This design was run with a modified .lib file in place of the original IHP SG13G2 PDK's. Gate delays, capacitances and power were changed (see the excerpt below), so these are not the results of the original IHP SG13G2. The PDK's .lef, .gds and wire RC files are unchanged.

===== src/rtl/accum_seq_pkg.sv =====
// accum_seq_pkg: shared state encoding, command layout and default widths
// for the accumulator sequence driver.
package accum_seq_pkg;
    localparam int DW_DEF  = 32;
    localparam int CW_DEF  = 16;
    localparam int GW_DEF  = 4;
    localparam int ECW_DEF = 16;

    typedef enum logic [1:0] {IDLE, CLR, RUN, DRAIN} state_t;

    typedef struct packed {
        logic [DW_DEF-1:0] start;
        logic [DW_DEF-1:0] step;
        logic [CW_DEF-1:0] count;
        logic [GW_DEF-1:0] gap;
        logic              clear_first;
    } cmd_t;
endpackage


===== src/rtl/accum_seq_checker.sv =====
// accum_seq_checker: reference accumulator model, check pipe, comparator,
// saturating error counter and first-mismatch capture.
module accum_seq_checker
    import accum_seq_pkg::*;
#(
    parameter int DW  = DW_DEF,
    parameter int ECW = ECW_DEF
) (
    input  logic           clk,
    input  logic           reset,
    input  logic [DW-1:0]  data,
    input  logic           enable,
    input  logic           clear,
    input  logic [DW-1:0]  accum,
    output logic           empty,
    output logic           err_flag,
    output logic [ECW-1:0] err_count,
    output logic [DW-1:0]  mis_exp,
    output logic [DW-1:0]  mis_obs
);
    logic [DW-1:0]  model_q, model_d, mis_exp_q, mis_exp_d, mis_obs_q, mis_obs_d;
    logic [ECW-1:0] cnt_q, cnt_d;
    logic [1:0]     vp_q, vp_d;
    logic           flag_q, flag_d, mismatch;

    // vp_q[0] marks the edge after the model/DUT update, where accum is compared
    always_comb begin
        mismatch  = vp_q[0] && (accum != model_q);
        model_d   = clear ? '0 : enable ? model_q + data : model_q;
        vp_d      = {vp_q[0], enable | clear};
        cnt_d     = (mismatch && !(&cnt_q)) ? cnt_q + ECW'(1) : cnt_q;
        flag_d    = flag_q | mismatch;
        mis_exp_d = (mismatch && !flag_q) ? model_q : mis_exp_q;
        mis_obs_d = (mismatch && !flag_q) ? accum : mis_obs_q;
    end

    always_ff @(posedge clk or posedge reset) begin
        if (reset) begin
            model_q   <= '0;
            vp_q      <= '0;
            cnt_q     <= '0;
            flag_q    <= 1'b0;
            mis_exp_q <= '0;
            mis_obs_q <= '0;
        end else begin
            model_q   <= model_d;
            vp_q      <= vp_d;
            cnt_q     <= cnt_d;
            flag_q    <= flag_d;
            mis_exp_q <= mis_exp_d;
            mis_obs_q <= mis_obs_d;
        end
    end

    assign empty     = !enable && !clear && (vp_q == 2'b00);
    assign err_flag  = flag_q;
    assign err_count = cnt_q;
    assign mis_exp   = mis_exp_q;
    assign mis_obs   = mis_obs_q;
endmodule


===== src/rtl/accum_seq_driver.sv =====
// accum_seq_driver: accepts burst commands, drives data/enable/clear into an
// accumulator and self-checks every returned accum value.
module accum_seq_driver
    import accum_seq_pkg::*;
#(
    parameter int DW  = DW_DEF,
    parameter int CW  = CW_DEF,
    parameter int GW  = GW_DEF,
    parameter int ECW = ECW_DEF
) (
    input  logic           clk,
    input  logic           reset,
    input  logic           cmd_valid,
    output logic           cmd_ready,
    input  logic [DW-1:0]  cmd_start,
    input  logic [DW-1:0]  cmd_step,
    input  logic [CW-1:0]  cmd_count,
    input  logic [GW-1:0]  cmd_gap,
    input  logic           cmd_clear_first,
    output logic [DW-1:0]  data,
    output logic           enable,
    output logic           clear,
    input  logic [DW-1:0]  accum,
    output logic           done,
    output logic           busy,
    output logic           err_flag,
    output logic [ECW-1:0] err_count,
    output logic [DW-1:0]  mis_exp,
    output logic [DW-1:0]  mis_obs
);
    state_t        state_q, state_d;
    logic [DW-1:0] cur_q, cur_d, step_q, step_d, data_q, data_d;
    logic [CW-1:0] rem_q, rem_d;
    logic [GW-1:0] gap_q, gap_d, gcnt_q, gcnt_d;
    logic          enable_q, enable_d, clear_q, clear_d, done_q, done_d, ready_q, ready_d;
    logic          empty;

    // Outputs are registered, so each state computes what to drive next cycle;
    // enable_q is high exactly in RUN cycles with gcnt_q == 0.
    always_comb begin
        state_d  = state_q;
        cur_d    = cur_q;
        step_d   = step_q;
        rem_d    = rem_q;
        gap_d    = gap_q;
        gcnt_d   = gcnt_q;
        data_d   = data_q;
        enable_d = 1'b0;
        clear_d  = 1'b0;
        done_d   = 1'b0;
        case (state_q)
            IDLE: if (cmd_valid && ready_q) begin
                cur_d    = cmd_start;
                step_d   = cmd_step;
                rem_d    = cmd_count;
                gap_d    = cmd_gap;
                gcnt_d   = '0;
                data_d   = cmd_start;
                clear_d  = cmd_clear_first;
                enable_d = !cmd_clear_first && (cmd_count != '0);
                state_d  = cmd_clear_first ? CLR : (cmd_count == '0) ? DRAIN : RUN;
            end
            CLR: begin
                enable_d = rem_q != '0;
                state_d  = (rem_q == '0) ? DRAIN : RUN;
            end
            RUN: if (gcnt_q == '0) begin
                rem_d = rem_q - CW'(1);
                cur_d = cur_q + step_q;
                if (rem_q == CW'(1)) state_d = DRAIN;
                else if (gap_q == '0) begin
                    enable_d = 1'b1;
                    data_d   = cur_q + step_q;
                end else gcnt_d = gap_q;
            end else begin
                gcnt_d   = gcnt_q - GW'(1);
                enable_d = gcnt_q == GW'(1);
                data_d   = (gcnt_q == GW'(1)) ? cur_q : data_q;
            end
            DRAIN: if (empty) begin
                state_d = IDLE;
                done_d  = 1'b1;
            end
        endcase
        ready_d = state_d == IDLE;
    end

    always_ff @(posedge clk or posedge reset) begin
        if (reset) begin
            state_q  <= IDLE;
            cur_q    <= '0;
            step_q   <= '0;
            rem_q    <= '0;
            gap_q    <= '0;
            gcnt_q   <= '0;
            data_q   <= '0;
            enable_q <= 1'b0;
            clear_q  <= 1'b0;
            done_q   <= 1'b0;
            ready_q  <= 1'b1;
        end else begin
            state_q  <= state_d;
            cur_q    <= cur_d;
            step_q   <= step_d;
            rem_q    <= rem_d;
            gap_q    <= gap_d;
            gcnt_q   <= gcnt_d;
            data_q   <= data_d;
            enable_q <= enable_d;
            clear_q  <= clear_d;
            done_q   <= done_d;
            ready_q  <= ready_d;
        end
    end

    accum_seq_checker #(.DW(DW), .ECW(ECW)) u_chk (
        .clk      (clk),
        .reset    (reset),
        .data     (data_q),
        .enable   (enable_q),
        .clear    (clear_q),
        .accum    (accum),
        .empty    (empty),
        .err_flag (err_flag),
        .err_count(err_count),
        .mis_exp  (mis_exp),
        .mis_obs  (mis_obs)
    );

    assign cmd_ready = ready_q;
    assign busy      = !ready_q;
    assign data      = data_q;
    assign enable    = enable_q;
    assign clear     = clear_q;
    assign done      = done_q;
endmodule


===== config.mk =====
export PLATFORM = ihp-sg13g2
export DESIGN_NAME = accum_seq_driver
export DESIGN_NICKNAME = d
export VERILOG_FILES = /design/src/rtl/accum_seq_pkg.sv /design/src/rtl/accum_seq_checker.sv /design/src/rtl/accum_seq_driver.sv
export SDC_FILE = /design/constraint.sdc
export NUM_CORES = 1
export LEC_CHECK = 0
export ABC_AREA = 1
export BUFFER_PORTS_ARGS = -buffer_cell sg13g2_buf_4
export CAP_MARGIN = 40
export CORE_ASPECT_RATIO = 1.1
export CORE_MARGIN = 22
export CORE_UTILIZATION = 58
export DETAILED_ROUTE_END_ITERATION = 6
export LIB_FILES = /design/modified/sg13g2_stdcell_typ_1p20V_25C.lib
export PLACE_DENSITY = 0.8
export SYNTH_ARGS = -nofsm -noshare
export SYNTH_HDL_FRONTEND = slang
export SYNTH_SLANG_ARGS = --single-unit

===== constraint.sdc =====
create_clock -name clk -period 4.9 [get_ports clk]
set_input_delay 0 -clock clk [delete_from_list [all_inputs] [get_ports clk]]
set_output_delay 0 -clock clk [all_outputs]
set_load 0.005 [all_outputs]

===== ihp-sg13g2_excerpts/config.mk =====
# Some lines of ihp-sg13g2/config.mk
# The design's config.mk overrides what is set with ?=.
export DONT_USE_CELLS += \
sg13g2_lgcp_1 \
sg13g2_sighold \
sg13g2_slgcp_1 \
sg13g2_dfrbp_2
export IO_PLACER_V ?= Metal2
export IO_PLACER_H ?= Metal3
export MIN_ROUTING_LAYER    ?= Metal2
export MAX_ROUTING_LAYER    ?= Metal5

===== ihp-sg13g2_excerpts/tech.lef =====
# Some lines of ihp-sg13g2/lef/sg13g2_tech.lef
LAYER Metal2
  TYPE ROUTING ;
  DIRECTION VERTICAL ;
  PITCH 0.48 ;
  WIDTH 0.20 ;
END Metal2
LAYER Metal3
  TYPE ROUTING ;
  DIRECTION HORIZONTAL ;
  PITCH 0.42 ;
  WIDTH 0.20 ;
END Metal3
LAYER Metal4
  TYPE ROUTING ;
  DIRECTION VERTICAL ;
  PITCH 0.48 ;
  WIDTH 0.20 ;
END Metal4
LAYER Metal5
  TYPE ROUTING ;
  DIRECTION HORIZONTAL ;
  PITCH 0.42 ;
  WIDTH 0.20 ;
END Metal5
# Some lines of ihp-sg13g2/lef/sg13g2_stdcell.lef
SITE CoreSite
  CLASS CORE ;
  SIZE 0.48 BY 3.78 ;
END CoreSite

===== ihp-sg13g2_excerpts/setRC.tcl =====
# Some lines of ihp-sg13g2/setRC.tcl
# Resistance in kohm and capacitance in pF, per um of wire. Final timing uses extracted values instead.
set_layer_rc -layer Metal2 -resistance 2.53519E-03 -capacitance 1.69121E-04
set_layer_rc -layer Metal3 -resistance 1.54329E-03 -capacitance 1.82832E-04
set_layer_rc -layer Metal4 -resistance 6.31424E-04 -capacitance 1.66454E-04
set_layer_rc -layer Metal5 -resistance 6.84051E-04 -capacitance 8.57431E-05
set_wire_rc -signal -resistance 2.07259E-03 -capacitance 1.73072E-04
set_wire_rc -clock -resistance 2.48603E-03 -capacitance 1.44812E-04

===== ihp-sg13g2_excerpts/modified/cells.lib =====
/* modified .lib: these are not the original PDK's values */
/* Excerpt of the modified library that the flow read. It holds, for a selection of cell families,
   the type with the most instances after synthesis of the first run. Some cells of the worst setup
   path after synthesis of the first run are included. Some of that path's arcs have their delay
   table, with only the index points near the path's slews and loads. Of an arc's conditions, only
   those that set its delay on the path are kept. Further tables are examples, with their first few
   index points only. Other cells, attributes and tables are omitted. */
/* /design/modified/sg13g2_stdcell_typ_1p20V_25C.lib (modified) */
library (sg13g2_stdcell_typ_1p20V_25C) {
  delay_model : table_lookup;
  capacitive_load_unit (1,pf);
  leakage_power_unit : "1pW";
  time_unit : "1ns";
  voltage_unit : "1V";
  input_threshold_pct_fall : 50;
  input_threshold_pct_rise : 50;
  nom_voltage : 1.2;
  output_threshold_pct_fall : 50;
  output_threshold_pct_rise : 50;
  slew_lower_threshold_pct_fall : 20;
  slew_lower_threshold_pct_rise : 20;
  slew_upper_threshold_pct_fall : 80;
  slew_upper_threshold_pct_rise : 80;
  power_lut_template (POWER_7x7ds1) {
    variable_1 : input_transition_time;
    variable_2 : total_output_net_capacitance;
  }
  lu_table_template (TIMING_DELAY_7x7ds1) {
    variable_1 : input_net_transition;
    variable_2 : total_output_net_capacitance;
  }
  power_lut_template (passive_POWER_7x1ds1) {
    variable_1 : input_transition_time;
  }
  cell (sg13g2_a21o_1) {
    area : 12.7008;
    cell_leakage_power : 354.583;
    pin (X) {
      direction : "output";
      function : "((A1*A2)+B1)";
      timing () {
        related_pin : "A1";
        timing_sense : positive_unate;
        timing_type : combinational;
        cell_rise (TIMING_DELAY_7x7ds1) {
          index_1 ("0.0186, 0.0966");
          index_2 ("0.001, 0.0234");
          values ( \
            "0.0864225, 0.162062", \
            "0.124808, 0.200581" \
          );
        }
      }
    }
    pin (A1) {
      direction : "input";
      capacitance : 0.00230994;
      rise_capacitance : 0.00230348;
      fall_capacitance : 0.00231641;
    }
    pin (A2) {
      direction : "input";
      capacitance : 0.00238624;
      rise_capacitance : 0.00242368;
      fall_capacitance : 0.00234879;
    }
    pin (B1) {
      direction : "input";
      capacitance : 0.00223689;
      rise_capacitance : 0.00229157;
      fall_capacitance : 0.00218221;
    }
  }
  cell (sg13g2_and2_1) {
    area : 9.072;
    cell_leakage_power : 319.255;
    pin (X) {
      direction : "output";
      function : "(A*B)";
      timing () {
        related_pin : "A";
        timing_sense : positive_unate;
        timing_type : combinational;
        cell_rise (TIMING_DELAY_7x7ds1) {
          index_1 ("0.0186, 0.0966");
          index_2 ("0.001, 0.0234, 0.039");
          values ( \
            "0.0861867, 0.175607, 0.232421", \
            "0.128033, 0.218719, 0.275434" \
          );
        }
      }
    }
    pin (A) {
      direction : "input";
      capacitance : 0.00249171;
      rise_capacitance : 0.00249348;
      fall_capacitance : 0.00248993;
    }
    pin (B) {
      direction : "input";
      capacitance : 0.0024854;
      rise_capacitance : 0.00253771;
      fall_capacitance : 0.00243309;
    }
  }
  cell (sg13g2_buf_1) {
    area : 7.2576;
    cell_leakage_power : 164.372;
    pin (X) {
      direction : "output";
      function : "A";
      timing () {
        related_pin : "A";
        timing_sense : positive_unate;
        timing_type : combinational;
        cell_rise (TIMING_DELAY_7x7ds1) {
          index_1 ("0.0186, 0.0966, 0.174");
          index_2 ("0.001, 0.0234");
          values ( \
            "0.0636172, 0.147603", \
            "0.106207, 0.191012", \
            "0.132849, 0.218597" \
          );
        }
      }
    }
    pin (A) {
      direction : "input";
      capacitance : 0.00230866;
      rise_capacitance : 0.00233858;
      fall_capacitance : 0.00227873;
    }
  }
  cell (sg13g2_dfrbpq_1) {
    area : 48.9888;
    cell_leakage_power : 740.248;
    pin (Q) {
      direction : "output";
      function : "IQ";
      timing () {
        related_pin : "CLK";
        timing_sense : non_unate;
        timing_type : rising_edge;
        cell_rise (TIMING_DELAY_7x7ds1) {
          index_1 ("0.0186, 0.0966");
          index_2 ("0.001, 0.0234");
          values ( \
            "0.190701, 0.270298", \
            "0.236537, 0.316836" \
          );
        }
      }
    }
    pin (CLK) {
      direction : "input";
      capacitance : 0.00232653;
      rise_capacitance : 0.00249425;
      fall_capacitance : 0.00213085;
      internal_power () {
        rise_power (passive_POWER_7x1ds1) {
          index_1 ("0.0186, 0.0966, 0.174");
          values ( \
            "0.00751182, 0.00724914, 0.00726709" \
          );
        }
      }
    }
    pin (D) {
      direction : "input";
      capacitance : 0.00119248;
      rise_capacitance : 0.00118401;
      fall_capacitance : 0.00120096;
    }
    pin (RESET_B) {
      direction : "input";
      capacitance : 0.00427279;
      rise_capacitance : 0.00428114;
      fall_capacitance : 0.00426584;
    }
    ff (IQ,IQN) {
      clear : "RESET_B'";
      clocked_on : "CLK";
      next_state : "D";
    }
  }
  cell (sg13g2_inv_1) {
    area : 5.4432;
    cell_leakage_power : 112.146;
    pin (Y) {
      direction : "output";
      function : "!(A)";
    }
    pin (A) {
      direction : "input";
      capacitance : 0.00226529;
      rise_capacitance : 0.00230617;
      fall_capacitance : 0.00222441;
    }
  }
  cell (sg13g2_inv_2) {
    area : 7.2576;
    pin (Y) {
      direction : "output";
      function : "!(A)";
      timing () {
        related_pin : "A";
        timing_sense : negative_unate;
        timing_type : combinational;
        cell_rise (TIMING_DELAY_7x7ds1) {
          index_1 ("0.0186, 0.0966");
          index_2 ("0.001, 0.0468");
          values ( \
            "0.0185971, 0.0876742", \
            "0.03501, 0.131785" \
          );
        }
      }
    }
    pin (A) {
      direction : "input";
      capacitance : 0.00448316;
      rise_capacitance : 0.00456336;
      fall_capacitance : 0.00440295;
    }
  }
  cell (sg13g2_mux2_1) {
    area : 18.144;
    cell_leakage_power : 630.628;
    pin (X) {
      direction : "output";
      function : "(!S*A0)+(S*A1)";
      timing () {
        related_pin : "A0";
        timing_sense : positive_unate;
        timing_type : combinational;
        cell_rise (TIMING_DELAY_7x7ds1) {
          index_1 ("0.0186, 0.0966");
          index_2 ("0.001, 0.0234, 0.039");
          values ( \
            "0.0902045, 0.170837, 0.221519", \
            "0.130753, 0.211765, 0.262558" \
          );
        }
      }
    }
    pin (A0) {
      direction : "input";
      capacitance : 0.00280836;
      rise_capacitance : 0.00285124;
      fall_capacitance : 0.00276546;
    }
    pin (A1) {
      direction : "input";
      capacitance : 0.00291346;
      rise_capacitance : 0.00295617;
      fall_capacitance : 0.00287074;
    }
    pin (S) {
      direction : "input";
      capacitance : 0.00510081;
      rise_capacitance : 0.00514756;
      fall_capacitance : 0.00505407;
    }
  }
  cell (sg13g2_nand2_1) {
    area : 7.2576;
    cell_leakage_power : 164.116;
    pin (Y) {
      direction : "output";
      function : "!(A*B)";
      internal_power () {
        related_pin : "B";
        rise_power (POWER_7x7ds1) {
          index_1 ("0.0186, 0.0966");
          index_2 ("0.001, 0.0234, 0.039");
          values ( \
            "0.00237851, 0.00255841, 0.00252831", \
            "0.00219249, 0.00239242, 0.00239876" \
          );
        }
      }
    }
    pin (A) {
      direction : "input";
      capacitance : 0.00230874;
      rise_capacitance : 0.00234211;
      fall_capacitance : 0.00227538;
    }
    pin (B) {
      direction : "input";
      capacitance : 0.0023825;
      rise_capacitance : 0.00247682;
      fall_capacitance : 0.00228816;
    }
  }
  cell (sg13g2_nand2_2) {
    area : 10.8864;
    pin (Y) {
      direction : "output";
      function : "!(A*B)";
      timing () {
        related_pin : "A";
        timing_sense : negative_unate;
        timing_type : combinational;
        cell_rise (TIMING_DELAY_7x7ds1) {
          index_1 ("0.0186, 0.0966");
          index_2 ("0.001, 0.0468, 0.078");
          values ( \
            "0.015538, 0.0658868, 0.0988502", \
            "0.0296186, 0.0983075, 0.132415" \
          );
        }
      }
    }
    pin (A) {
      direction : "input";
      capacitance : 0.0044733;
      rise_capacitance : 0.00454738;
      fall_capacitance : 0.00439922;
    }
    pin (B) {
      direction : "input";
      capacitance : 0.0045705;
      rise_capacitance : 0.00476185;
      fall_capacitance : 0.00437916;
    }
  }
  cell (sg13g2_nand2b_2) {
    area : 14.5152;
    pin (Y) {
      direction : "output";
      function : "!(!A_N*B)";
      timing () {
        related_pin : "B";
        timing_sense : negative_unate;
        timing_type : combinational;
        cell_rise (TIMING_DELAY_7x7ds1) {
          index_1 ("0.0186, 0.0966, 0.174");
          index_2 ("0.001, 0.0468");
          values ( \
            "0.0153851, 0.0657473", \
            "0.0293864, 0.0982163", \
            "0.0361968, 0.12373" \
          );
        }
      }
    }
    pin (A_N) {
      direction : "input";
      capacitance : 0.00175974;
      rise_capacitance : 0.00178567;
      fall_capacitance : 0.00173382;
    }
    pin (B) {
      direction : "input";
      capacitance : 0.00449253;
      rise_capacitance : 0.0045667;
      fall_capacitance : 0.00441835;
    }
  }
  cell (sg13g2_nand3_1) {
    area : 9.072;
    pin (Y) {
      direction : "output";
      function : "!(A*B*C)";
      timing () {
        related_pin : "A";
        timing_sense : negative_unate;
        timing_type : combinational;
        cell_fall (TIMING_DELAY_7x7ds1) {
          index_1 ("0.0186, 0.0966");
          index_2 ("0.001, 0.0234, 0.039");
          values ( \
            "0.0333865, 0.136985, 0.207713", \
            "0.0527597, 0.164982, 0.236112" \
          );
        }
      }
    }
    pin (A) {
      direction : "input";
      capacitance : 0.00230382;
      rise_capacitance : 0.00233259;
      fall_capacitance : 0.00227504;
    }
    pin (B) {
      direction : "input";
      capacitance : 0.00240759;
      rise_capacitance : 0.00249193;
      fall_capacitance : 0.00232326;
    }
    pin (C) {
      direction : "input";
      capacitance : 0.00238334;
      rise_capacitance : 0.0024802;
      fall_capacitance : 0.00228647;
    }
  }
  cell (sg13g2_nor2_1) {
    area : 7.2576;
    cell_leakage_power : 129.361;
    pin (Y) {
      direction : "output";
      function : "!(A+B)";
      timing () {
        related_pin : "A";
        timing_sense : negative_unate;
        timing_type : combinational;
        cell_rise (TIMING_DELAY_7x7ds1) {
          index_1 ("0.0186, 0.0966, 0.174");
          index_2 ("0.001, 0.0234");
          values ( \
            "0.0415284, 0.171188", \
            "0.0649545, 0.202", \
            "0.0776833, 0.228884" \
          );
        }
      }
    }
    pin (A) {
      direction : "input";
      capacitance : 0.00288865;
      rise_capacitance : 0.00286157;
      fall_capacitance : 0.00291572;
    }
    pin (B) {
      direction : "input";
      capacitance : 0.00277311;
      rise_capacitance : 0.00284313;
      fall_capacitance : 0.00270307;
    }
  }
  cell (sg13g2_o21ai_1) {
    area : 9.072;
    cell_leakage_power : 333.063;
    pin (Y) {
      direction : "output";
      function : "!((A1+A2)*B1)";
      timing () {
        related_pin : "A1";
        timing_sense : negative_unate;
        timing_type : combinational;
        cell_rise (TIMING_DELAY_7x7ds1) {
          index_1 ("0.0186, 0.0966");
          index_2 ("0.001, 0.0234, 0.039");
          values ( \
            "0.0862255, 0.288479, 0.426969", \
            "0.122999, 0.330281, 0.469137" \
          );
        }
      }
      internal_power () {
        related_pin : "B1";
        rise_power (POWER_7x7ds1) {
          index_1 ("0.0186, 0.0966");
          index_2 ("0.001, 0.0234, 0.039");
          values ( \
            "0.00110473, 0.00143974, 0.00143476", \
            "0.00100468, 0.00128577, 0.00131119" \
          );
        }
      }
    }
    pin (A1) {
      direction : "input";
      capacitance : 0.0028321;
      rise_capacitance : 0.00290991;
      fall_capacitance : 0.00275429;
    }
    pin (A2) {
      direction : "input";
      capacitance : 0.0028061;
      rise_capacitance : 0.00296313;
      fall_capacitance : 0.00264907;
    }
    pin (B1) {
      direction : "input";
      capacitance : 0.00269609;
      rise_capacitance : 0.00277168;
      fall_capacitance : 0.0026205;
    }
  }
  cell (sg13g2_or2_1) {
    area : 9.072;
    cell_leakage_power : 258.514;
    pin (X) {
      direction : "output";
      function : "(A+B)";
      timing () {
        related_pin : "A";
        timing_sense : positive_unate;
        timing_type : combinational;
        cell_rise (TIMING_DELAY_7x7ds1) {
          index_1 ("0.0186, 0.0966, 0.174");
          index_2 ("0.001, 0.0234");
          values ( \
            "0.0580577, 0.126011", \
            "0.0963363, 0.164829", \
            "0.121022, 0.19041" \
          );
        }
      }
    }
    pin (A) {
      direction : "input";
      capacitance : 0.00167875;
      rise_capacitance : 0.00167232;
      fall_capacitance : 0.00168517;
    }
    pin (B) {
      direction : "input";
      capacitance : 0.00156204;
      rise_capacitance : 0.00159729;
      fall_capacitance : 0.00152678;
    }
  }
  cell (sg13g2_xnor2_1) {
    area : 14.5152;
    cell_leakage_power : 387.586;
    pin (Y) {
      direction : "output";
      function : "!(A^B)";
    }
    pin (A) {
      direction : "input";
      capacitance : 0.00393525;
      rise_capacitance : 0.00395849;
      fall_capacitance : 0.00391202;
    }
    pin (B) {
      direction : "input";
      capacitance : 0.00356182;
      rise_capacitance : 0.00357673;
      fall_capacitance : 0.00354691;
    }
  }
  cell (sg13g2_xor2_1) {
    area : 14.5152;
    pin (X) {
      direction : "output";
      function : "(A^B)";
      timing () {
        related_pin : "A";
        timing_sense : positive_unate;
        timing_type : combinational;
        when : "!B";
        cell_rise (TIMING_DELAY_7x7ds1) {
          index_1 ("0.0186, 0.0966, 0.174");
          index_2 ("0.001, 0.0234, 0.039");
          values ( \
            "0.0581867, 0.166568, 0.239834", \
            "0.0880486, 0.195881, 0.269328", \
            "0.108226, 0.215547, 0.288849" \
          );
        }
      }
    }
    pin (A) {
      direction : "input";
      capacitance : 0.00402169;
      rise_capacitance : 0.00406955;
      fall_capacitance : 0.00397382;
    }
    pin (B) {
      direction : "input";
      capacitance : 0.00359493;
      rise_capacitance : 0.00365174;
      fall_capacitance : 0.00353812;
    }
  }
}

The following results are with the modified .lib, not the original.
# Use of the excerpt's cells after synthesis of the first run
[synth_cells_by_type]
columns = ["lib_cell", "count", "area_um2"]
rows = [
  ["nand2_1", 353, 2561.9],
  ["dfrbpq_1", 241, 11806.3],
  ["inv_1", 219, 1192.1],
  ["o21ai_1", 208, 1887.0],
  ["nor2_1", 108, 783.8],
  ["nand3_1", 93, 843.7],
  ["nand2_2", 84, 914.5],
  ["xnor2_1", 61, 885.4],
  ["mux2_1", 60, 1088.6],
  ["buf_1", 34, 246.8],
  ["xor2_1", 25, 362.9],
  ["a21o_1", 14, 177.8],
  ["nand2b_2", 13, 188.7],
  ["inv_2", 10, 72.6],
  ["and2_1", 2, 18.1],
  ["or2_1", 1, 9.1],
  ["other types (19)", 186, 2055.6],
  ["total", 1712, 25094.9],
]

# Cell delays on the worst setup path before layout of the first run
# OpenSTA, ideal clock, no wires.
[synth_path_start]
kind = "register -> register"
launch_clock_arrival_ns = 0.0000
[synth_path_arcs]
columns = ["lib_cell", "arc", "edge_in_out", "input_transition_ns", "fanout", "load_pF", "cell_delay_ns", "out_arrival_ns"]
rows = [
  ["dfrbpq_1", "CLK to Q", "rise to rise", 0.0000, 4, 0.0117, 0.2178, 0.2178],
  ["xor2_1", "A to X", "rise to rise", 0.0712, 2, 0.0059, 0.1020, 0.3198],
  ["nand2_1", "A to Y", "rise to fall", 0.0647, 1, 0.0044, 0.0453, 0.3651],
  ["nand2_2", "A to Y", "fall to rise", 0.0347, 2, 0.0082, 0.0270, 0.3921],
  ["nand2_2", "A to Y", "rise to fall", 0.0251, 2, 0.0067, 0.0321, 0.4241],
  ["nand2_2", "A to Y", "fall to rise", 0.0295, 2, 0.0049, 0.0220, 0.4461],
  ["nand2_1", "A to Y", "rise to fall", 0.0215, 2, 0.0088, 0.0486, 0.4947],
  ["nand2_2", "A to Y", "fall to rise", 0.0468, 2, 0.0082, 0.0296, 0.5243],
  ["nand2_2", "A to Y", "rise to fall", 0.0276, 1, 0.0044, 0.0288, 0.5531],
  ["nand2b_2", "B to Y", "fall to rise", 0.0226, 2, 0.0047, 0.0202, 0.5733],
  ["nand3_1", "A to Y", "rise to fall", 0.0211, 1, 0.0044, 0.0499, 0.6231],
  ["nand2b_2", "B to Y", "fall to rise", 0.0475, 2, 0.0047, 0.0252, 0.6483],
  ["(+12 left out)", "-", "-", "-", "-", "-", "-", "-"],
  ["nand2_1", "A to Y", "rise to fall", 0.0213, 1, 0.0044, 0.0344, 1.0500],
  ["nand2_2", "A to Y", "fall to rise", 0.0303, 2, 0.0081, 0.0259, 1.0759],
  ["nand2_2", "A to Y", "rise to fall", 0.0246, 1, 0.0044, 0.0281, 1.1040],
  ["nand2_2", "A to Y", "fall to rise", 0.0230, 2, 0.0059, 0.0219, 1.1259],
  ["nand2_1", "A to Y", "rise to fall", 0.0213, 1, 0.0044, 0.0344, 1.1603],
  ["nand2_2", "A to Y", "fall to rise", 0.0303, 3, 0.0082, 0.0260, 1.1863],
  ["nand4_1", "A to Y", "rise to fall", 0.0248, 2, 0.0046, 0.0666, 1.2530],
  ["nand3_1", "A to Y", "fall to rise", 0.0709, 2, 0.0050, 0.0419, 1.2949],
  ["nand3_1", "B to Y", "rise to fall", 0.0393, 1, 0.0044, 0.0616, 1.3565],
  ["nand2_2", "A to Y", "fall to rise", 0.0478, 1, 0.0023, 0.0225, 1.3790],
  ["nand2_1", "A to Y", "rise to fall", 0.0160, 1, 0.0044, 0.0331, 1.4121],
  ["inv_2", "A to Y", "fall to rise", 0.0281, 1, 0.0012, 0.0209, 1.4330],
]
[synth_capture]
arrival_ns = 1.4330
t_required_ns = 4.7618
slack_ns = 3.3289

The following results are with the modified .lib, not the original.
==> run summary, run 1 <==
The average footprint of a synthesized cell is 14.7 µm². Across the run, the number of max-cap violations was 0. The final-report max-slew violation count came out at 0. Of the total synthesized cell area, the portion taken by XOR and XNOR cells is ~5.0%. The part of the cycle the worst path needs is 49.3%. The number of unique standard cell types used by synthesis is 35. The y dimension of the die came out at 262 µm. The worst path required time came out at between 5000 and 6000 ps. The number of buffers on the longest clock path is 3. The per-cell via count in the routed design came out at 6.06. STA classifies the critical path endpoint as a flip-flop. The number of standard-cell rows in the floorplan is 57. The internal power contribution came out at ~5.6 mW.

The max-fanout violation count is 0. The detailed-routed wire length on Metal3 is 26200 µm. The total negative slack for setup checks came out at 0 ps. The net count after synthesis is 1832. The final period demand of the worst path is approximately 2400 ps. The total overflow left after global routing is 0. By area, the combinational part of the netlist is dominated by simple AND/OR/NAND/NOR gates. TritonCTS built the clock tree. In this run the clock root is driven by a buf_8. The iteration-0 DRC count of the detailed router came out at 742. The die area is 63500 µm². The core footprint is 42700 µm². In the synthesized netlist, mux cells make up under 10% of the area.

The count of nets left with antenna violations once routing finished came out at 0. The number of antenna violations at the first check in global routing came out at 0. The effective utilization at floorplan is about three fifths. For the pin with the worst max-slew slack, the measured transition is 395 ps.

The worst min-delay path category is input port to flip-flop. The final core area utilization is 76.0%. The die is 242 µm wide. On the worst path, the slowest cell contributes a delay of 270 ps. Synthesis produced 1712 cells. In the layout the commonest cells are nand2_1 (353), dfrbpq_1 (241), buf_4 (237), inv_1 (219), o21ai_1 (208). The boundary pin count came out at 238. The weighted congestion at the end of routability-driven global placement is 0.579. The reported leakage power is 1770 nW. Traced cell by cell, the critical path runs through inv_1 > o21ai_1 > a221oi_1 > nand4_1 > nor4_1 > nand3b_1 > nand2_1 > inv_1 > nand2_1 > buf_1 > buf_1 > buf_1 > buf_1 > mux2_1. The fraction of final layout cells sized beyond drive strength 1 came out at 18.2%. The number of warnings reported in the yosys synthesis log is 1. Of all nets on the critical path, the largest fanout is 8. The detailed router put a total of between 30000 and 40000 µm of wire on Metal2. The synthesized netlist occupies a cell area of between 20000 and 30000 µm². The nature of the critical path startpoint is a flip-flop. The number of buffer cells added on primary ports is 237. The via count of the first global-routing pass is 12900. The most repeated library cell on the critical path is buf_1. The clock network burns 21.9% of the power. The share of total power dissipated in sequential elements is between 30% and 40%. The wire length of the first global-routing pass is 93200 µm.

The post-DP HPWL came out at 45800 µm. The maximum level of the CTS H-tree is 3. The remaining routing DRC violations is 0. The layout-stage area growth over the synthesis result came out at 29.3%. The flow ran to the end, and the final reports show no timing, DRC or antenna violations. Leaving out fill and tap cells, the most frequent cell in the layout is nand2_1.

The worst clock skew came out at 15.7 ps. Setup repair after global routing left no endpoint under its margin. Power spread over the standard cell area amounts to 269 nW/µm². The fill cell total of the finished layout is 1743. The tap cell instance count came out at 0.

The critical path data arrival time came out at 2670 ps. The largest vdd supply drop came out at around 12 mV. The share of total power dissipated in combinational logic is 45.5%. The later pin in the worst-skew pair is clocked with a latency of 400 ps. The headroom to the max-slew limit is between 80% and 90%. For this design, the slowest cell found on the critical path is buf_1.

In this run, synthesis produced a sequential element count of ~240. After the last flow step, the layout net total stands at 2292. The synthesized netlist devotes a little over a quarter of its cell area to simple gates. Global routing used 12.6% of the available tracks across all layers. The number of antenna cells inserted came out at 0. The switching power summed over all nets is 3.14 mW. Derived from the worst setup path, the maximum achievable clock frequency is slightly above 400 MHz.

The net switching fraction of the power came out at 36.0%. The pin count of the biggest net entering global routing came out at 9. The buffers inserted during post-CTS setup optimization is 0.

The average detailed-routed wire length per instance came out at 28.3 µm. Wire segments on Metal4 add up to 3360 µm in the final route. The worst setup path category is flip-flop to flip-flop. The first-pass iteration count of the detailed router is 5. The final routed wirelength across all metal layers came out at 61400 µm. The number of buffers added by the clock tree synthesis step came out at 40. After clock tree synthesis, the clock-pin slew on the worst setup and hold paths is 30 ps. Setup violations remaining at the end of the flow were counted as 0.

The number of clock sinks is 241. The share of synthesized area occupied by flip-flops and latches is 47.0%. The hold violation count in the final report is 0.

The total via count after detailed routing came out at roughly 13000. The fraction of the mapped netlist area in compound gates is 9.36%.
[metal layers]
layer,vias up,track usage [%],part of all wire (%)
Metal5,-,0,0.073
Metal4,8,0.479,5.5
Metal3,484,19.0,43
Metal2,6062,32.6,52
Metal1,6604,-,-
[power groups by stage]
stage	registers, mW	clock network, mW	logic [mW]
floorplan	2.72	0	2.87
global placement	2.83	0	3.69
detailed placement	2.85	0	3.81
CTS	2.84	1.90	3.92
global route	2.91	1.98	4.46
finish	2.84	1.92	3.98
[state kept, by name (all words and copies together) (netlist names), 2 cells and up]
register         cells
u_chk.mis_obs       32
gcnt_q               4
gap_q                4
u_chk.vp_q           2
u_chk.model_q       32
data                32
rem_q               16
step_q              32
u_chk.mis_exp       32
u_chk.err_count     16
state_q              2
cur_q               32
[cell families after synthesis]
| kind of cell | after synthesis |
|---|---|
| flops | 241 |
| compound gates | 245 |
| simple gates | 790 |
| buf+inv | 288 |
| mux | 62 |
| xor+xnor | 86 |
[critical path, delay by kind of cell, from the launching register on]
| kind | cells | cell delay (ps) |
|---|---|---|
| and+or+nand+nor | 5 | 470 |
| AOI/OAI and AO/OA | 2 | 220 |
| buffers and inverters | 6 | 1110 |
| DFF | 1 | 220 |
| muxes | 1 | 250 |
[cell usage after synthesis (all sizes together)]
library cell | number | share of area [%]
a21o | 14 | 0.71
a21oi | 7 | 0.25
a221oi | 13 | 0.75
a22oi | 3 | 0.13
and2 | 3 | 0.12
and4 | 1 | 0.058
buf | 54 | 2.3
dfrbpq | 241 | 47
inv | 234 | 5.3
mux2 | 62 | 4.5
nand2 | 437 | 14
nand2b | 80 | 3.2
nand3 | 93 | 3.4
nand3b | 5 | 0.25
nand4 | 31 | 1.3
nor2 | 109 | 3.2
nor2b | 16 | 0.59
nor3 | 1 | 0.036
nor4 | 13 | 0.56
o21ai | 208 | 7.5
or2 | 1 | 0.036
xnor2 | 61 | 3.5
xor2 | 25 | 1.4
[cell type report]
type	instances	area [µm²]	area share (%)
Timing Repair Buffer	472	6230	19.2
Inverter	234	1320	4.06
Multi-Input combinational cell	1183	11400	35.1
Clock buffer	43	1720	5.29
Sequential cell	241	11800	36.4
[per-stage QoR]
stage	hold slack, ps	total power [mW]	instance area, µm²	instances	worst slack, ps
2_1_floorplan	81.5	5.59	25100	1712	949
3_3_place_gp	191	6.52	28800	2011	2690
3_5_place_dp	193	6.67	28800	2011	2540
4_1_cts	277	8.66	32500	2173	2530
5_1_grt	282	9.35	32500	2173	2240
6_report	307	8.74	32500	2173	2480
[what timing repair did]
action | CTS | global route
gates resized for setup | 0 | 0
hold endpoints to repair | 156 | 0
hold buffers | 119 | 0
[worst paths after layout]
kind                       depth (start not counted)               end             start  slack [ps]
min                                                4         step_q[3]       cmd_step[3]         310
max reg2reg                                       14  u_chk.mis_obs[7]  u_chk.model_q[8]        2480
min in group asynchronous                          3  u_chk.model_q[5]             reset         480
max in group asynchronous                          8         cur_q[13]             reset        2810
min reg2reg                                        0     u_chk.vp_q[1]     u_chk.vp_q[0]         310
max                                               14  u_chk.mis_obs[7]  u_chk.model_q[8]        2480
(Power assumes the default switching activity.)
==> run 2, diff against run 1 <==
clock period = 2.3 ns   (was 4.9 ns; I/O delays follow)
The following results are with the modified .lib, not the original.
==> run 2 against run 1 <==
Clock skew fell by 5.5 ps. Die area did not move. Largest cell class unchanged. Maximum frequency rose by 17%. Highest routed layer unchanged. Clock power rose by 110%. Largest power group unchanged. First-iteration DRC count rose by 22%.
==> run summary, run 2 (synthesis results as in run 1) <==
The final period demand of the worst path is between 2000 and 2500 ps. The core footprint is 42700 µm². The critical path goes through inv_1 > nand2_1 > o21ai_1 > a221oi_1 > nand4_1 > nor4_1 > nand3b_1 > nand2_1 > inv_1 > nand2_1 > buf_1 > buf_1 > buf_1 > nand2_1 > o21ai_1. Setup slack closes at 235 ps. The per-cell via count in the routed design came out at 6.11. The floorplan step set the die height to 262 µm. The die covers 63500 µm². For the worst setup path, the data required time is 2530 ps. The slowest cell on the critical path is dfrbpq_1. The number of buffers and inverters on the critical path is 5. The number of buffer cells added on primary ports came out at between 200 and 250. The total negative slack for setup checks came out at 0 ps. The worst setup path category is flip-flop to flip-flop. The clock transition time at the flip-flop clock pins of the worst setup and hold paths is 30 ps. Once detail routing completed, the nets flagged for antenna violations numbered 0.

From synthesis to final layout, the design area changed by 29.7%. The via count of the first global-routing pass is 12800. Entering global routing, the biggest net connects 9 pins. The CTS tree is done. Summed over all layers, the routed wires come to 62700 µm.

Headroom to the max-slew limit came out at between 80% and 90%. The most repeated library cell on the critical path is nand2_1. The tap cell instance count is 0. The post-route cell area is ~33000 µm². The number of standard-cell rows in the floorplan is 57. The hold violation count in the final report was 0. OpenSTA, run right after detailed placement, puts the worst setup slack at 297 ps. Max-cap violations in this run came to 0. The library cell used most frequently in the layout, excluding fill and tap cells, is nand2_1. The number of antenna cells inserted came out at 0. The worst hold margin is 153 ps. The routed layout has 13300 vias. Derived from the worst setup path, the maximum achievable clock frequency is slightly below 500 MHz.

The number of clock sinks is between 200 and 250. The part of the cycle the worst path needs is 89.8%. The root buffer cell chosen for the clock tree is buf_8. The nature of the critical path startpoint is a flip-flop. The number of antenna violations at the first check in global routing is 0. The first-pass iteration count of the detailed router is 5. Summed over all nets, the half-perimeter wirelength after detailed placement is 46100 µm.

Setup violations remaining at the end of the flow were counted as 0. The initial utilization of the core area, before any placement, comes to approximately three fifths. The worst-case IR drop observed on VDD is about 22 mV. In this run the worst hold path is classified as input port to async pin. The max-fanout violation count came out at 0. In this run, CTS created clock tree buffers numbering 40. The wire length of the first global-routing pass is between 90000 and 100000 µm. The weighted congestion at the end of routability-driven global placement is 0.574. The detailed router finished its first iteration with 904 violations. The largest delay contributor family on the critical path is buffers and inverters.

The number of buffers on the longest clock path came out at 3. Once placement finished, the instance area stood at ~29000 µm². The clock tree synthesis step divided the H-tree into 3 levels. The post-route non-filler standard cell count came out at 2178.

The largest fanout on the critical path is 5. The flow ran to the end, and the final reports show no timing, DRC or antenna violations. The total congestion overflow came out at 0. The final-report max-slew violation count came out at 0.

Summed over all cells, the static leakage comes to 1780 nW. The critical path endpoint category is a flip-flop. Across every metal layer, demand over resource in global routing totals between 10% and 20%. The library cells used most frequently in the layout, excluding fill and tap cells, are nand2_1 (353), dfrbpq_1 (241), buf_4 (238), inv_1 (218), o21ai_1 (208). The delay contributed by the slowest stage of the critical path came out at 290 ps. At the later pin of the worst-skew pair, clock insertion delay measures 400 ps. The worst clock skew came out at 10.2 ps. The fraction of final layout cells sized beyond drive strength 1 is a little under a fifth. The die extent in x came out at 242 µm. The net count reported at finish came out at 2297. The boundary pin count is approximately 240. At the pin with the least slew margin, the transition time is 370 ps. The number of cells after detailed placement is 2017. For this run, design rule violations remaining after detail routing come to 0. After detailed routing, the average wire length per cell comes to 28.8 µm.

The power per unit of standard cell area is a little under 600 nW/µm². Setup repair after global routing left no endpoint under its margin. The critical path data arrival time is 2290 ps.
-- run 2: cell count changes in the layout (fill, tap and decap cells not counted), sizes merged --
cell / previous run / this run
dlygate4sd3: 119 / 118
buf: 396 / 402
-- run 2: path summary, 6_finish.rpt --
path                       slack [ps]           endpoint  cells past startpoint               from
min in group clk                  290      u_chk.vp_q[1]                      0      u_chk.vp_q[0]
min                               150           cur_q[8]                      3              reset
max                               230  u_chk.mis_obs[20]                     15  u_chk.model_q[20]
max in group asynchronous        1370           data[15]                      5              reset
max reg2reg                       230  u_chk.mis_obs[20]                     15  u_chk.model_q[20]
min reg2reg                       290      u_chk.vp_q[1]                      0      u_chk.vp_q[0]
-- run 2: metal layers --
| metal | vias to the layer above | routed length, µm | track usage, % | share of wire (%) |
|---|---|---|---|---|
| Metal5 | - | 101 | 0 | 0.16 |
| Metal1 | 6612 | - | - | - |
| Metal2 | 6112 | 31300 | 31.9 | 50 |
| Metal4 | 11 | 4150 | 1.05 | 6.6 |
| Metal3 | 567 | 27100 | 19.4 | 43 |
-- run 2: where the power goes --
part	switching (mW)	internal, mW	total [mW]
clock	1.20	2.88	4.09
combinational	4.76	3.88	8.63
sequential	0.840	5.23	6.07
total	6.80	12.0	18.8
-- run 2: what timing repair did --
action | 4_1_cts | 5_1_grt
gates resized for setup | 0 | 0
hold buffers | 118 | 0
endpoints found under the hold margin | 153 | 0
setup buffers | 0 | 0
-- run 2: through the flow --
step,util (%),power (mW)
finish,76.2,18.8
global route,76.2,20.0
CTS,76.2,18.6
detailed placement,67.7,14.3
global placement,67.7,14.1
floorplan,-,11.9
-- run 2: worst reg2reg max path, stage by stage, from the launching register on --
cell and delay, ps:
dfrbpq_1 290, inv_1 140, nand2_1 50, o21ai_1 70, a221oi_1 110, nand4_1 90
nor4_1 110, nand3b_1 100, nand2_1 40, inv_1 60, nand2_1 100, buf_1 210
buf_1 210, buf_1 190, nand2_1 70, o21ai_1 60
-- run 2: final cells by class --
class,instances,area [µm²]
Multi-Input combinational cell,1183,11400
Inverter,234,1320
Clock buffer,43,1720
Timing Repair Buffer,477,6310
Sequential cell,241,11800
Fill cell,1691,10200
==> run 3, diff against run 2 <==
==> constraint.sdc (replaced) <==
create_clock -name clk -period 2.3 [get_ports clk]
set_input_delay 0.345 -clock clk [delete_from_list [all_inputs] [get_ports clk]]
set_output_delay 0.345 -clock clk [all_outputs]
set_load 0.005 [all_outputs]
The following results are with the modified .lib, not the original.
==> run 3 against run 2 <==
Power fell by 1.9%. Critical path depth fell by 2. Clock power decreased by 1%. Wire length is 12% lower. Worst setup slack better by 50 ps. Via count down 8.7%. Register-to-register slack better by 50 ps. Combinational power fell by 3.4%. Utilization shrank 4.2 points. Largest cell class unchanged. Largest power group unchanged.
==> run summary, run 3 (synthesis results as in run 1) <==
The flow ran to the end, and the final reports show no timing, DRC or antenna violations. The number of clock sinks came out at 241. Dividing total power by cell area gives a power density of 600 nW/µm².

Measured in cells, the most critical reg-to-reg path has a length of 13. The number of buffers and inverters on the critical path is 4. The headroom to the max-slew limit is 86.4%. The iteration-0 DRC count of the detailed router is a little under 700. The final-report max-slew violation count is 0. The pin count of the biggest net entering global routing is 9.

The area growth from synthesis to layout is 22.5%. The weighted congestion at the end of routability-driven global placement came out at 0.580. The boundary pin count is roughly 240. The initial utilization of the core area, before any placement, comes to 58.8%. The top achievable clock speed came out at 496 MHz.

Detailed routing inserted a total of 12100 vias. The largest vdd supply drop came out at 19.3 mV. The worst-margin pin slew is approximately 340 ps.

The critical path starts at u_chk.model_q[20]. The number of buffers added by the clock tree synthesis step is 40. In this run the most critical hold path is launched from cmd_step[14]. Hold repair after CTS inserted 0 buffers. Grouping stages by cell kind, the critical path spends the most delay in buffers and inverters. STA classifies the critical path endpoint as a flip-flop. The average detailed-routed wire length per instance came out at 26.7 µm. At the end of the flow the core is filled with cells to 72.0%.

At the later pin of the worst-skew pair, clock insertion delay measures 400 ps. The reported leakage power is 1920 nW. Along the worst hold path, the cell count comes to 3. In this run the vertical extent of the chip is 262 µm.

The post-DP HPWL is about 45000 µm. The number of gates on the worst path with buffers counted is 13. The largest fanout on the critical path is 8. The critical path data arrival time is 2260 ps. The number of buffers on the longest clock path came out at 3. The hold violation count in the final report came out at 0. The number of antenna diodes in the final layout is 0.

Setup violations remaining at the end of the flow were counted as 0. Of the cells placed in the final design, the portion with a size suffix greater than 1 is about a fifth. The path class of the tightest hold or removal check is input port to flip-flop. The post-route antenna net violation count is 0. The wire length of the first global-routing pass is 84300 µm. The final period demand of the worst path is 2020 ps.

The part of the cycle the worst path needs came out at 87.6%. The core footprint came out at 42700 µm². The total negative slack for setup checks came out at 0 ps. Wires add up to 55300 µm. The die area came out at 63500 µm².

Max-cap violations in this run came to 0. The aggregate global-route resource usage is between 10% and 20%. The maximum level of the CTS H-tree is 3. The first-pass iteration count of the detailed router is 5. The max-fanout violation count came to 0. In the routed layout, each cell is associated on average with a via count of about 5.9. STA puts the critical path data required time at 2550 ps. Gates resized during post-CTS repair numbered 0.

The number of antenna violations at the first check in global routing came out at 0. The filler cells instantiated in the layout total between 1500 and 2000. The critical path goes through inv_1 > nand2_1 > o21ai_1 > a221oi_1 > nand4_1 > nor4_1 > nand3b_1 > nand2_1 > inv_1 > nand2_1 > buf_1 > buf_1 > mux2_1. The worst clock skew is roughly 11 ps. The worst setup path is launched from a flip-flop. The net count reported at finish is around 2200.

The CTS tree is done. The reg-to-reg critical path startpoint is u_chk.model_q[20]. In the layout the commonest cells are nand2_1 (353), dfrbpq_1 (241), buf_4 (238), inv_1 (218), o21ai_1 (208). Setup repair after global routing left no endpoint under its margin.

The critical path is of the flip-flop to flip-flop type. Post-CTS timing repair inserted 0 buffers for setup. Global routing finished with a remaining overflow of 0. The number of standard-cell rows in the floorplan is 57. During tapcell insertion the tool placed 0 well taps. The delay contributed by the slowest stage of the critical path is 290 ps. Among all stages on the critical path, the largest delay is contributed by dfrbpq_1. The clock transition time at the flip-flop clock pins of the worst setup and hold paths came out at 30 ps. The remaining routing DRC violations came out at 0.

During placement, the flow inserted port buffers numbering 237. The die extent in x is 242 µm. The library cell used most frequently in the layout, excluding fill and tap cells, is nand2_1. The root buffer cell chosen for the clock tree is buf_8. The most repeated library cell on the critical path is nand2_1. The via count of the first global-routing pass came out at 12100.
-- run 3: report_power, final --
group	switching [mW]	total, mW	internal [mW]
registers	0.830	6.06	5.23
logic	4.57	8.34	3.78
clock network	1.15	4.03	2.88
total	6.55	18.4	11.9
-- run 3: metal layers --
layer	GRT usage, %	share of wire [%]	wire [µm]
Metal5	0	0.029	16
Metal4	0.191	3.0	1640
Metal3	18.3	45	25100
Metal2	27.9	52	28500
-- run 3: area by class of cell --
type | instances | area (µm²) | share of cell area [%]
clock buffers | 43 | 1720 | 5.58
multi-input cells | 1183 | 11400 | 37.0
repair buffers | 368 | 4510 | 14.7
inverters | 234 | 1320 | 4.31
flip-flops and latches | 241 | 11800 | 38.4
-- run 3: worst paths after layout --
path                                           to  slack [ps]
max in group asynchronous       u_chk.mis_obs[16]        1200
min in group asynchronous       u_chk.mis_exp[13]         370
worst max register to register  u_chk.mis_exp[27]         280
worst min-delay path                   step_q[14]         140
worst max-delay path            u_chk.mis_exp[27]         280
worst min register to register      u_chk.vp_q[1]         300
-- run 3: worst min-delay path, stage by stage --
cell     delay, ps
buf_4           80
nand2_1         30
o21ai_1         40
-- run 3: stage by stage --
step / power [mW] / hold WS [ps] / std cells / area (µm²) / worst slack, ps
after global placement: 14.0 / 301 / 2026 / 29000 / 318
final: 18.4 / 140 / 2069 / 30700 / 285
after detailed placement: 14.3 / 304 / 2026 / 29000 / 250
after CTS: 18.4 / 115 / 2069 / 30700 / 299
after floorplan: 11.9 / 247 / 1712 / 25100 / 729
after global routing: 19.8 / 110 / 2069 / 30700 / 46.9
